[config.mk]
export PLATFORM = asap7
export DESIGN_NAME = fifo_pop_stream
export DESIGN_NICKNAME = d
export VERILOG_FILES = /design/src/rtl/fifo_pop_stream_pkg.sv /design/src/rtl/fifo_pop_stream_skid_buf.sv /design/src/rtl/fifo_pop_stream.sv
export SDC_FILE = /design/constraint.sdc
export NUM_CORES = 1
export LEC_CHECK = 0
export BUFFER_PORTS_ARGS = -buffer_cell BUFx2_ASAP7_75t_R
export CORE_MARGIN = 3
export CORE_UTILIZATION = 40
export CORNER = BC
export DETAILED_ROUTE_END_ITERATION = 12
export PLACE_DENSITY_LB_ADDON = 0.12
export SLEW_MARGIN = 30
export SYNTH_ARGS = -nofsm -noshare
export SYNTH_HDL_FRONTEND = slang
export SYNTH_SLANG_ARGS = --single-unit
export TNS_END_PERCENT = 1
[constraint.sdc]
# times in ps, capacitances in fF
create_clock -name clk -period 242 [get_ports clk]
set_input_delay 24.2 -clock clk [delete_from_list [all_inputs] [get_ports clk]]
set_output_delay 24.2 -clock clk [all_outputs]
set_load 10 [all_outputs]
[src/rtl/fifo_pop_stream_pkg.sv]
`default_nettype none
// +--------------------------------------------------------------------------+
// | fifo_pop_stream_pkg : state type and default constants for fifo_pop_stream|
// | Rev 1.0                                                                   |
// +--------------------------------------------------------------------------+
package fifo_pop_stream_pkg;

  typedef enum logic [0:0] {
    RUN   = 1'b0,
    FLUSH = 1'b1
  } state_e;

  localparam int unsigned DEF_WIDTH  = 32;
  localparam int unsigned DEF_RD_LAT = 2;
  localparam int unsigned DEF_DEPTH  = 4;

endpackage
`default_nettype wire

[src/rtl/fifo_pop_stream_skid_buf.sv]
`default_nettype none
// +--------------------------------------------------------------------------+
// | pop_skid_buf : circular output buffer with head/tail pointers and count   |
// | Rev 1.0                                                                   |
// +--------------------------------------------------------------------------+
module pop_skid_buf
  import fifo_pop_stream_pkg::*;
#(
  parameter int unsigned WIDTH = DEF_WIDTH,
  parameter int unsigned DEPTH = DEF_DEPTH
) (
  input  logic                   clk,
  input  logic                   rst_n,
  input  logic                   flush,
  input  logic                   wr_en,
  input  logic [WIDTH-1:0]       wr_data,
  input  logic                   rd_en,
  output logic                   valid,
  output logic [WIDTH-1:0]       head_data,
  output logic [$clog2(DEPTH):0] count
);

  localparam int unsigned PTR_W = $clog2(DEPTH);
  localparam int unsigned CNT_W = PTR_W + 1;

  logic [WIDTH-1:0] mem_q [DEPTH];
  logic [WIDTH-1:0] mem_d [DEPTH];
  logic [PTR_W-1:0] head_q, head_d;
  logic [PTR_W-1:0] tail_q, tail_d;
  logic [CNT_W-1:0] count_q, count_d;

  always_comb begin
    mem_d   = mem_q;
    head_d  = head_q;
    tail_d  = tail_q;
    count_d = count_q;
    if (flush) begin
      head_d  = '0;
      tail_d  = '0;
      count_d = '0;
    end else begin
      if (wr_en) begin
        mem_d[tail_q] = wr_data;
        tail_d        = tail_q + PTR_W'(1);
      end
      if (rd_en) begin
        head_d = head_q + PTR_W'(1);
      end
      // simultaneous write and read leaves the occupancy unchanged
      case ({wr_en, rd_en})
        2'b10:   count_d = count_q + CNT_W'(1);
        2'b01:   count_d = count_q - CNT_W'(1);
        default: count_d = count_q;
      endcase
    end
  end

  always_ff @(posedge clk or negedge rst_n) begin
    if (!rst_n) begin
      mem_q   <= '{default: '0};
      head_q  <= '0;
      tail_q  <= '0;
      count_q <= '0;
    end else begin
      mem_q   <= mem_d;
      head_q  <= head_d;
      tail_q  <= tail_d;
      count_q <= count_d;
    end
  end

  assign valid     = (count_q != '0);
  assign head_data = mem_q[head_q];
  assign count     = count_q;

endmodule
`default_nettype wire

[src/rtl/fifo_pop_stream.sv]
`default_nettype none
// +--------------------------------------------------------------------------+
// | fifo_pop_stream : credit-based FIFO popper feeding a ready/valid stream.  |
// | Optional pop_cnt output with macro FIFO_POP_STREAM_CNT_EN.  Rev 1.0       |
// +--------------------------------------------------------------------------+
module fifo_pop_stream
  import fifo_pop_stream_pkg::*;
#(
  parameter int unsigned WIDTH  = DEF_WIDTH,
  parameter int unsigned RD_LAT = DEF_RD_LAT,
  parameter int unsigned DEPTH  = DEF_DEPTH
) (
  input  logic             clk,
  input  logic             rst_n,
  input  logic             rempty,
  output logic             rinc,
  input  logic [WIDTH-1:0] rdata,
  input  logic             clear,
  output logic             out_valid,
  input  logic             out_ready,
  output logic [WIDTH-1:0] out_data,
  output logic             busy
`ifdef FIFO_POP_STREAM_CNT_EN
  ,
  output logic [15:0]      pop_cnt
`endif
);

  localparam int unsigned CNT_W = $clog2(DEPTH) + 1;

  state_e            state_q, state_d;
  logic [RD_LAT-1:0] inflight_q, inflight_d;
  logic [CNT_W-1:0]  inflight_cnt;
  logic [CNT_W-1:0]  buf_count;
  logic [CNT_W:0]    credit_used;
  logic              buf_wr;
  logic              buf_flush;
  logic              xfer;

  always_comb begin
    inflight_cnt = '0;
    for (int i = 0; i < int'(RD_LAT); i++) begin
      inflight_cnt = inflight_cnt + CNT_W'(inflight_q[i]);
    end
  end

  // Credits count words already buffered plus words still in the read pipe
  assign credit_used = {1'b0, buf_count} + {1'b0, inflight_cnt};
  assign rinc = rst_n && !rempty && (state_q == RUN) && !clear &&
                (credit_used < (CNT_W + 1)'(DEPTH));

  always_comb begin
    inflight_d    = '0;
    inflight_d[0] = rinc;
    for (int i = 1; i < int'(RD_LAT); i++) begin
      inflight_d[i] = inflight_q[i-1];
    end
  end

  assign buf_wr    = inflight_q[RD_LAT-1] && (state_q == RUN) && !clear;
  assign buf_flush = clear && (state_q == RUN);
  assign xfer      = out_valid && out_ready && !clear;

  always_comb begin
    state_d = state_q;
    case (state_q)
      RUN:     if (clear) state_d = FLUSH;
      FLUSH:   if (inflight_cnt == '0) state_d = RUN;
      default: state_d = RUN;
    endcase
  end

  always_ff @(posedge clk or negedge rst_n) begin
    if (!rst_n) begin
      state_q    <= RUN;
      inflight_q <= '0;
    end else begin
      state_q    <= state_d;
      inflight_q <= inflight_d;
    end
  end

  pop_skid_buf #(
    .WIDTH (WIDTH),
    .DEPTH (DEPTH)
  ) u_buf (
    .clk       (clk),
    .rst_n     (rst_n),
    .flush     (buf_flush),
    .wr_en     (buf_wr),
    .wr_data   (rdata),
    .rd_en     (xfer),
    .valid     (out_valid),
    .head_data (out_data),
    .count     (buf_count)
  );

  assign busy = (buf_count != '0) || (inflight_q != '0) || (state_q == FLUSH);

`ifdef FIFO_POP_STREAM_CNT_EN
  logic [15:0] pop_cnt_q, pop_cnt_d;

  always_comb begin
    pop_cnt_d = pop_cnt_q;
    if (xfer) pop_cnt_d = pop_cnt_q + 16'd1;
  end

  always_ff @(posedge clk or negedge rst_n) begin
    if (!rst_n) pop_cnt_q <= '0;
    else        pop_cnt_q <= pop_cnt_d;
  end

  assign pop_cnt = pop_cnt_q;
`endif

endmodule
`default_nettype wire

==> out/results.txt, run 1 <==
Post-route ant nets: 0
Drt pass-1 iters: 4
HPWL reported at the end of detailed placement: 1386 um
Die area: 488.4 um^2
Clock Latency Late Sink: 62 ps
Main synth FF type: DFFASRHQNx1
Sum of negative setup slack: -44.50 ps
CP cell instances: BUFx6f > BUFx6f > BUFx16f > OA211x2 > AO21x1 > BUFx6f
CP Data Arrival Time: 222 ps
Hold Slack: 2.684 ps
Post-synthesis async set-or-reset flop share: 100.0%
Minimum clock period: 246.0 ps
Failing checks: negative setup slack
Worst path required time: 218 ps
Lkg Pwr: 73.70 nW
CTS max path bufs: 2
Critical path endpoint category: primary output
Via density: 6.380
Vias in the first global route: 6701
Max-Slew Margin vs Limit: 42.96%
Global Route Usage Sum: 5.792%
Rows: 58
DRT M2 WL: 970 um
Post-synth top area cell: DFFASRHQNx1
Slew @ Worst Pin: 182.5 ps
CP Class: register to primary output
Switching Power: 2.101 mW
Clk sinks: 138
Power share of the clock group: 17.0%
Synth Area per Inst: 0.1417 um^2
Largest net degree at the start of global routing: 74
Die Wd: 22.10 um
Post-Syn Area: 103.7 um^2
CTS buffer count: 17
Crit start category: register
Routed wire length: 2335 um
Gate power share: 60.8%
Net count, final: 1057
Register share of total power: 22.2%
Via Count: 7311
F_max: 4.066 GHz
Placed Cells: 1027
Share of layout cells above drive strength 1: 28.54%
Clock slew at reported path FFs: 12 ps
Max VDD drop: 16.82 mV
Largest cells by area after synthesis: DFFASRHQNx1, AO21x1, NOR2x1
Clock Tree Root: BUFx4
M3 Wirelength: 1095 um
CP Max Fanout: 9
Ant. Diodes: 0
PortBufs: 71
GPL Wtd Cong: 0.5073
CTS H-Tree Depth: 4
Tcrit/Tclk final: 101.6%
DRC: 0
Cell family with most CP delay: buffers and inverters
Crit path largest cell delay: 42 ps
Switching share of power: 42.60%
Global route total overflow: 0
Netlist cell types: 29
Pwr dens: 37390 nW/um^2
Synthesis-stage register bit count: 138
Final Hold Fails: 0
Status: finished with violations
M4 routed WL: 192 um
Post-route setup slack: -3.951 ps
CTS tree: done
CP Buf/Inv Count: 4
Slowest-stage cell, CP: DFFASRHQNx1
RSZ-0062 raised after global routing: true
Synth top area share: 50.45%
First-pass GRT wire length: 3625 um
Sequential area share after synthesis: 50.45%
Highest routed layer: M5
Setup-failing EPs final: 26
I/O pin count: 72
Final Non-Filler Cells: 1146
Final Max Slew Viols: 0
R2R Setup Slk: 17 ps
Initial Util: 41.29%
Cells after Synth: 732
Core area: 251.2 um^2
Yosys warns: 1
Max-cap viol count: 0
DR WL/cell: 2.038 um
Most used cell, CP: BUFx6f
Clock skew: 3.897 ps
P_int: 2.831 mW
Hold Crit Class: input port to register
Drt initial violations: 146
Die Ht: 22.10 um
Synthesis-to-layout area growth: 27.19%
-- worst min-delay path: stages --
cell    delay (ps)
BUFx2           10
BUFx2           12
BUFx2           15
AO21x1          16
-- what timing repair did --
item,CTS,global route
endpoints found under the setup margin,33,33
cloned,7,0
endpoints found under the hold margin,150,7
pin swaps,1,0
hold buffers,73,5
gates resized for setup,104,1
setup buffers,4,0
-- cells in the final DEF (no fill, tap or decap), types with 3 or more instances in the layout --
cell	instances
INVx4	3
BUFx3	12
INVx3	4
BUFx6f	45
BUFx2	116
INVx5	3
NAND2x1	69
BUFx10	18
DFFASRHQNx1	138
BUFx16f	4
OR3x1	3
AO21x1	166
OR2x2	3
TIEHIx1	138
NOR2x1	128
AND4x2	3
OA211x2	33
INVx1	79
OA21x2	36
-- area by class of cell --
| class | instances | area [um^2] |
|---|---|---|
| Timing Repair Buffer | 183 | 19.20 |
| Sequential cell | 138 | 52.31 |
| Tie cell | 138 | 6.036 |
| Clock inverter | 9 | 0.7873 |
| Fill cell | 1382 | 119.3 |
| Multi-Input combinational cell | 461 | 42.62 |
| Inverter | 80 | 3.528 |
| Clock buffer | 21 | 4.024 |
| Tap cell | 116 | 3.383 |
-- Yosys cell counts (2+ instances only) --
| library cell | instances |
|---|---|
| OA211x2 | 33 |
| OR3x1 | 3 |
| OR4x1 | 2 |
| OR2x2 | 3 |
| AND5x1 | 2 |
| AO32x1 | 2 |
| DFFASRHQNx1 | 138 |
| INVx1 | 80 |
| AND4x1 | 5 |
| NAND2x1 | 69 |
| AND3x1 | 2 |
| OA21x2 | 36 |
| BUFx2 | 28 |
| BUFx6f | 13 |
| OAI21x1 | 2 |
| BUFx12f | 2 |
| BUFx3 | 8 |
| AO21x1 | 166 |
| NOR2x1 | 128 |
-- state kept, by name (all words and copies together), names as in the netlist --
name          cells
u_buf.mem_q     128
u_buf.count       3
inflight_q        2
u_buf.head_q      2
u_buf.tail_q      2
state_q           1
-- per-layer routing --
metal | vias up | GRT usage [%]
M3 | 340 | 10.95
M2 | 4086 | 13.70
M7 | - | 0
M5 | 0 | 1.763
M4 | 68 | 1.892
M6 | 0 | 0
M1 | 2817 | -
-- power groups by stage --
stage	Combinational, mW	Sequential (mW)	Clock, mW
2_1_floorplan	1.92	1.11	0
3_3_place_gp	2.41	1.11	0
3_5_place_dp	2.41	1.11	0
4_1_cts	3.05	1.09	0.853
5_1_grt	3.12	1.10	0.876
6_report	3.00	1.09	0.838
-- path summary, 6_finish.rpt --
path                                        startpoint                           end  depth (start not counted)
setup / recovery           u_buf.head_q[0]$_DFFE_PN0P_                  out_data[18]                          6
hold / removal                               rdata[14]   u_buf.mem_q[46]$_DFFE_PN0P_                          4
setup reg to reg               inflight_q[1]$_DFF_PN0_  u_buf.mem_q[100]$_DFFE_PN0P_                          7
hold reg to reg                inflight_q[0]$_DFF_PN0_       inflight_q[1]$_DFF_PN0_                          1
max in group asynchronous                        rst_n  u_buf.mem_q[126]$_DFFE_PN0P_                          4
min in group asynchronous                        rst_n   u_buf.mem_q[42]$_DFFE_PN0P_                          4
-- kinds of logic after synthesis --
family                     Yosys count  share of synthesized area, %
AOI/OAI and AO/OA                  242                         22.16
DFF                                138                         50.45
adders and majority gates            2                        0.3234
buffers and inverters              132                         8.465
other                                1                       0.04218
and+or+nand+nor                    216                         18.41
xor gates and xnor gates             1                        0.1547
-- through the flow --
| step | utilization (%) | area, um^2 | worst slack (ps) | power, mW |
|---|---|---|---|---|
| after global placement | 46.32 | 116.3 | 25.58 | 3.526 |
| after global routing | 52.51 | 131.9 | -13.86 | 5.096 |
| after detailed placement | 46.32 | 116.3 | 24.33 | 3.528 |
| after CTS | 52.36 | 131.5 | -6.004 | 4.993 |
| final | 52.51 | 131.9 | -3.951 | 4.931 |
| after floorplan | - | 109.7 | 2.937 | 3.029 |
Power figures use the tool's default switching activity.
==> run 2: changes to the inputs <==
Settings changed: REMOVE_ABC_BUFFERS from default to 1.
==> out/results.txt, run 2 (synthesis gave the netlist of run 1 again) <==
Status: finished with violations (unchanged)
Failing checks: negative hold slack, negative setup slack (was negative setup slack)
DRC: 0 (unchanged)
Setup-failing EPs final: 32 (was 26)
Global Route Usage Sum: 5.650% (was 5.792%)
CP Class: register to primary output (unchanged)
Post-layout instance area: 130.5 um^2 (was 131.9 um^2)
Synthesis-to-layout area growth: 25.90% (was 27.19%)
Reg with most FFs: u_buf.mem_q (unchanged)
Leading cell type in the layout, fill and taps excluded: AO21x1 (unchanged)
Rows: 58 (unchanged)
Post-route setup slack: -9.864 ps (was -3.951 ps)
CTS max path bufs: 2 (unchanged)
Max reg flops: 128 (unchanged)
Lkg Pwr: 71.69 nW (was 73.70 nW)
Via density: 6.354 (was 6.380)
Max VDD drop: 23.20 mV (was 16.82 mV)
CTS H-Tree Depth: 4 (unchanged)
Crit start category: register (unchanged)
Final Max Slew Viols: 0 (unchanged)
Clock skew: 3.425 ps (was 3.897 ps)
Slowest-stage cell, CP: DFFASRHQNx1 (unchanged)
Core area: 251.2 um^2 (unchanged)
DRT M2 WL: 974 um (was 970 um)
Max-Slew Margin vs Limit: 40.83% (was 42.96%)
Die Ht: 22.10 um (unchanged)
Drt pass-1 iters: 4 (unchanged)
Critical Path Source: u_buf.head_q[0]$_DFFE_PN0P_ (unchanged)
Vias in the first global route: 6247 (was 6701)
I/O pin count: 72 (unchanged)
R2R Setup Slk: 21 ps (was 17 ps)
Final Hold Fails: 1 (was 0)
Minimum clock period: 251.9 ps (was 246.0 ps)
Routed wire length: 2295 um (was 2335 um)
Commonest cells after routing, fill and taps aside: AO21x1, DFFASRHQNx1, TIEHIx1 (unchanged)
Pwr dens: 37040 nW/um^2 (was 37390 nW/um^2)
HPWL reported at the end of detailed placement: 1379 um (was 1386 um)
Clk sinks: 138 (unchanged)
Tcrit/Tclk final: 104.1% (was 101.6%)
Worst path required time: 218 ps (about the same)
CP cell instances: BUFx6f > BUFx24 > NAND2x1 > OA211x2 > AO21x1 > BUFx6f (was BUFx6f > BUFx6f > BUFx16f > OA211x2 > AO21x1 > BUFx6f)
Hold Slack: -0.3847 ps (was 2.684 ps)
M4 routed WL: 208 um (was 192 um)
Global route total overflow: 0 (unchanged)
Critical path endpoint category: primary output (unchanged)
Worst R2R Start: u_buf.count[2]$_DFFE_PN0P_ (was inflight_q[1]$_DFF_PN0_)
CP Data Arrival Time: 228 ps (was 222 ps)
Drt initial violations: 172 (was 146)
Clock Tree Root: BUFx4 (unchanged)
Sum of negative setup slack: -166.5 ps (was -44.50 ps)
Final Power: 4.836 mW (was 4.931 mW)
Die area: 488.4 um^2 (unchanged)
Via Count: 7244 (was 7311)
PortBufs: 71 (unchanged)
Ant. Diodes: 0 (unchanged)
Slew @ Worst Pin: 189.3 ps (was 182.5 ps)
Reg2reg path depth: 8 (was 7)
Die Wd: 22.10 um (unchanged)
GPL Wtd Cong: 0.5062 (was 0.5073)
First-pass GRT wire length: 3493 um (was 3625 um)
Clock slew at reported path FFs: 11 ps (was 12 ps)
CTS buffer count: 17 (unchanged)
Share of layout cells above drive strength 1: 28.52% (was 28.54%)
CTS tree: done (unchanged)
DP Area: 115.9 um^2 (was 116.3 um^2)
RSZ-0062 raised after global routing: true (unchanged)
Most used cell, CP: BUFx6f (unchanged)
Post-route ant nets: 0 (unchanged)
Largest net degree at the start of global routing: 87 (was 74)
Clock Latency Late Sink: 61 ps (was 62 ps)
Hold Crit Class: input port to asynchronous set/reset pin (was input port to register)
Max-cap viol count: 0 (unchanged)
DR WL/cell: 2.013 um (was 2.038 um)
Initial Util: 41.29% (unchanged)
CP Max Fanout: 10 (was 9)
F_max: 3.970 GHz (was 4.066 GHz)
Crit path largest cell delay: 45 ps (was 42 ps)
Net count, final: 1051 (was 1057)
M3 Wirelength: 1053 um (was 1095 um)
==> run 2: area by class of cell <==
cell class	count	area (um^2)
Fill cell	1397	120.6
Sequential cell	138	52.31
Multi-Input combinational cell	461	42.87
Timing Repair Buffer	177	17.71
Tie cell	138	6.036
Clock buffer	20	3.907
Inverter	80	3.499
Tap cell	116	3.383
Clock inverter	10	0.8311
==> run 2: worst paths after layout <==
kind                                                 to
min reg2reg                     inflight_q[1]$_DFF_PN0_
min in group clk           u_buf.mem_q[115]$_DFFE_PN0P_
max reg2reg                  u_buf.count[2]$_DFFE_PN0P_
min                             inflight_q[0]$_DFF_PN0_
max                                        out_data[27]
max in group asynchronous   u_buf.mem_q[70]$_DFFE_PN0P_
==> run 2: routing by layer <==
metal	up-vias	part of all wire (%)	global-route usage [%]
M1	2805	-	-
M2	4074	42	13.74
M3	300	46	10.32
M4	65	9.1	2.265
M5	0	2.6	1.381
M6	0	0	0
M7	-	0	0
==> run 2: repair_timing <==
item | CTS | global route
endpoints found under the setup margin | 32 | 33
gates cloned | 4 | 1
endpoints found under the hold margin | 200 | 27
setup buffers | 2 | 0
resized for setup | 107 | 3
hold buffers | 69 | 7
pin swaps | 0 | 0
==> run 2: worst max-delay path: cells and delay by family (launching register included) <==
kind | cells | cell delay, ps
AO/OA/AOI/OAI | 2 | 44
AND/OR/NAND/NOR | 1 | 7
buffers and inverters | 3 | 61
flip-flops | 1 | 45
==> run 2: report_power, final <==
group	switching [mW]	internal [mW]
sequential	0.116	0.982
clock	0.355	0.474
combinational	1.61	1.29
==> run 2: stage by stage <==
| step | hold WS, ps | setup slack, ps | utilization, % | std cells |
|---|---|---|---|---|
| floorplan | 7.297 | -219.1 | - | 817 |
| detailed placement | 39.83 | 23.23 | 46.13 | 1027 |
| global placement | 39.83 | 25.55 | 46.13 | 1027 |
| CTS | 0.2825 | -10.18 | 51.67 | 1132 |
| finish | -0.3847 | -9.864 | 51.98 | 1140 |
| global route | 0.07444 | -18.31 | 51.98 | 1140 |
==> run 3: changes to the inputs <==
Settings changed: RECOVER_POWER from default to 25.
==> out/results.txt, run 3 (synthesis gave the netlist of run 1 again) <==
Rows: 58 (unchanged)
Clock Latency Late Sink: 61 ps (about the same)
Tcrit/Tclk final: 103.8% (was 104.1%)
CTS H-Tree Depth: 4 (unchanged)
CTS max path bufs: 2 (unchanged)
Die Wd: 22.10 um (unchanged)
Lkg Pwr: 71.56 nW (was 71.69 nW)
F_max: 3.982 GHz (was 3.970 GHz)
Commonest cells after routing, fill and taps aside: AO21x1, DFFASRHQNx1, TIEHIx1 (unchanged)
Routed wire length: 2290 um (was 2295 um)
Slew @ Worst Pin: 316.1 ps (was 189.3 ps)
Critical path endpoint category: primary output (unchanged)
GPL Wtd Cong: 0.5062 (unchanged)
Pwr dens: 37060 nW/um^2 (was 37040 nW/um^2)
Fill cells: 1398 (was 1397)
Post-route setup slack: -9.133 ps (was -9.864 ps)
Ant. Diodes: 0 (unchanged)
Max reg flops: 128 (unchanged)
Clock slew at reported path FFs: 13 ps (was 11 ps)
Worst path required time: 218 ps (about the same)
Initial Util: 41.29% (unchanged)
Failing checks: negative setup slack (was negative hold slack, negative setup slack)
CP Data Arrival Time: 227 ps (was 228 ps)
DRC: 0 (unchanged)
Area of the multi-input gates: 42.87 um^2 (unchanged)
Via density: 6.334 (was 6.354)
Vias in the first global route: 6247 (unchanged)
Post-route ant nets: 0 (unchanged)
Synthesis-to-layout area growth: 25.80% (was 25.90%)
Global route total overflow: 0 (unchanged)
CTS buffer count: 17 (unchanged)
Largest net degree at the start of global routing: 87 (unchanged)
Core area: 251.2 um^2 (unchanged)
Reg with most FFs: u_buf.mem_q (unchanged)
PortBufs: 71 (unchanged)
Final Hold Fails: 0 (was 1)
Clk sinks: 138 (unchanged)
HPWL reported at the end of detailed placement: 1379 um (unchanged)
Setup-failing EPs final: 32 (unchanged)
Final Max Slew Viols: 0 (unchanged)
CTS tree: done (unchanged)
CP Max Fanout: 10 (unchanged)
Max VDD drop: 23.19 mV (was 23.20 mV)
Max-cap viol count: 0 (unchanged)
Final core occ: 51.94% (was 51.98%)
Crit start category: register (unchanged)
CP Class: register to primary output (unchanged)
DR WL/cell: 2.009 um (was 2.013 um)
I/O pin count: 72 (unchanged)
Share of layout cells above drive strength 1: 28.52% (unchanged)
Clock Tree Root: BUFx4 (unchanged)
Place WS: 23.23 ps (unchanged)
Minimum clock period: 251.1 ps (was 251.9 ps)
Leading cell type in the layout, fill and taps excluded: AO21x1 (unchanged)
RSZ-0062 raised after global routing: true (unchanged)
Status: finished with violations (unchanged)
First-pass GRT wire length: 3493 um (unchanged)
Final Power: 4.835 mW (was 4.836 mW)
Global Route Usage Sum: 5.650% (unchanged)
Clock skew: 3.426 ps (was 3.425 ps)
Die area: 488.4 um^2 (unchanged)
Hold Crit Class: input port to register (was input port to asynchronous set/reset pin)
Max-Slew Margin vs Limit: 1.207% (was 40.83%)
Drt initial violations: 189 (was 172)
Sequential Area: 52.31 um^2 (unchanged)
Net count, final: 1051 (unchanged)
Via Count: 7221 (was 7244)
Drt pass-1 iters: 4 (unchanged)
Die Ht: 22.10 um (unchanged)
run 3: path summary, 6_finish.rpt:
check / end / slack (ps) / cells past startpoint / startpoint
max in group asynchronous: u_buf.mem_q[70]$_DFFE_PN0P_ / 111 / 4 / rst_n
min in group asynchronous: u_buf.mem_q[84]$_DFFE_PN0P_ / 40 / 4 / rst_n
max: out_data[27] / -9 / 6 / u_buf.head_q[0]$_DFFE_PN0P_
min reg2reg: inflight_q[1]$_DFF_PN0_ / 40 / 1 / inflight_q[0]$_DFF_PN0_
min: u_buf.mem_q[115]$_DFFE_PN0P_ / 2 / 4 / rdata[19]
max reg2reg: u_buf.count[2]$_DFFE_PN0P_ / 20 / 8 / u_buf.count[2]$_DFFE_PN0P_
run 3: layer usage:
layer,routed length [um],global-route usage [%],part of all wire [%],vias up
M1,-,-,-,2805
M2,958,13.74,42,4057
M3,1060,10.32,46,294
M4,212,2.265,9.3,65
M5,59,1.381,2.6,0
M6,0,0,0,0
M7,0,0,0,-
run 3: metrics by stage:
stage	area, um^2	setup TNS, ps	cells	hold WS [ps]
after CTS	129.8	-197.3	1132	0.2825
after global placement	115.9	0	1027	39.83
after floorplan	104.4	-15035	817	7.297
after global routing	130.4	-465.0	1140	0.07444
final	130.4	-160.6	1140	2.390
after detailed placement	115.9	0	1027	39.83
run 3: final cells by class:
type | instances | share of cell area (%)
clock buffer | 20 | 2.995
clock inverter | 10 | 0.6371
inverter | 80 | 2.682
multi-input combinational | 461 | 32.86
sequential | 138 | 40.10
tap | 116 | 2.593
tie | 138 | 4.627
timing repair buffer | 177 | 13.50
run 3: where the power goes:
part           internal [mW]  total [mW]  switching, mW
Clock                  0.474       0.828          0.354
Sequential             0.984        1.10          0.116
Combinational           1.29        2.91           1.61
run 3: timing repair:
item | CTS | global route
resized for setup | 107 | 3
hold buffers | 69 | 7
endpoints found under the hold margin | 200 | 27
setup endpoints to repair | 32 | 33
setup buffers | 2 | 0
cloned | 4 | 1
run 3: critical path, stage by stage (launching register included):
cell and delay [ps]:
DFFASRHQNx1 45, BUFx6f 22, BUFx24 22, NAND2x1 7, OA211x2 25, AO21x1 19
BUFx6f 17
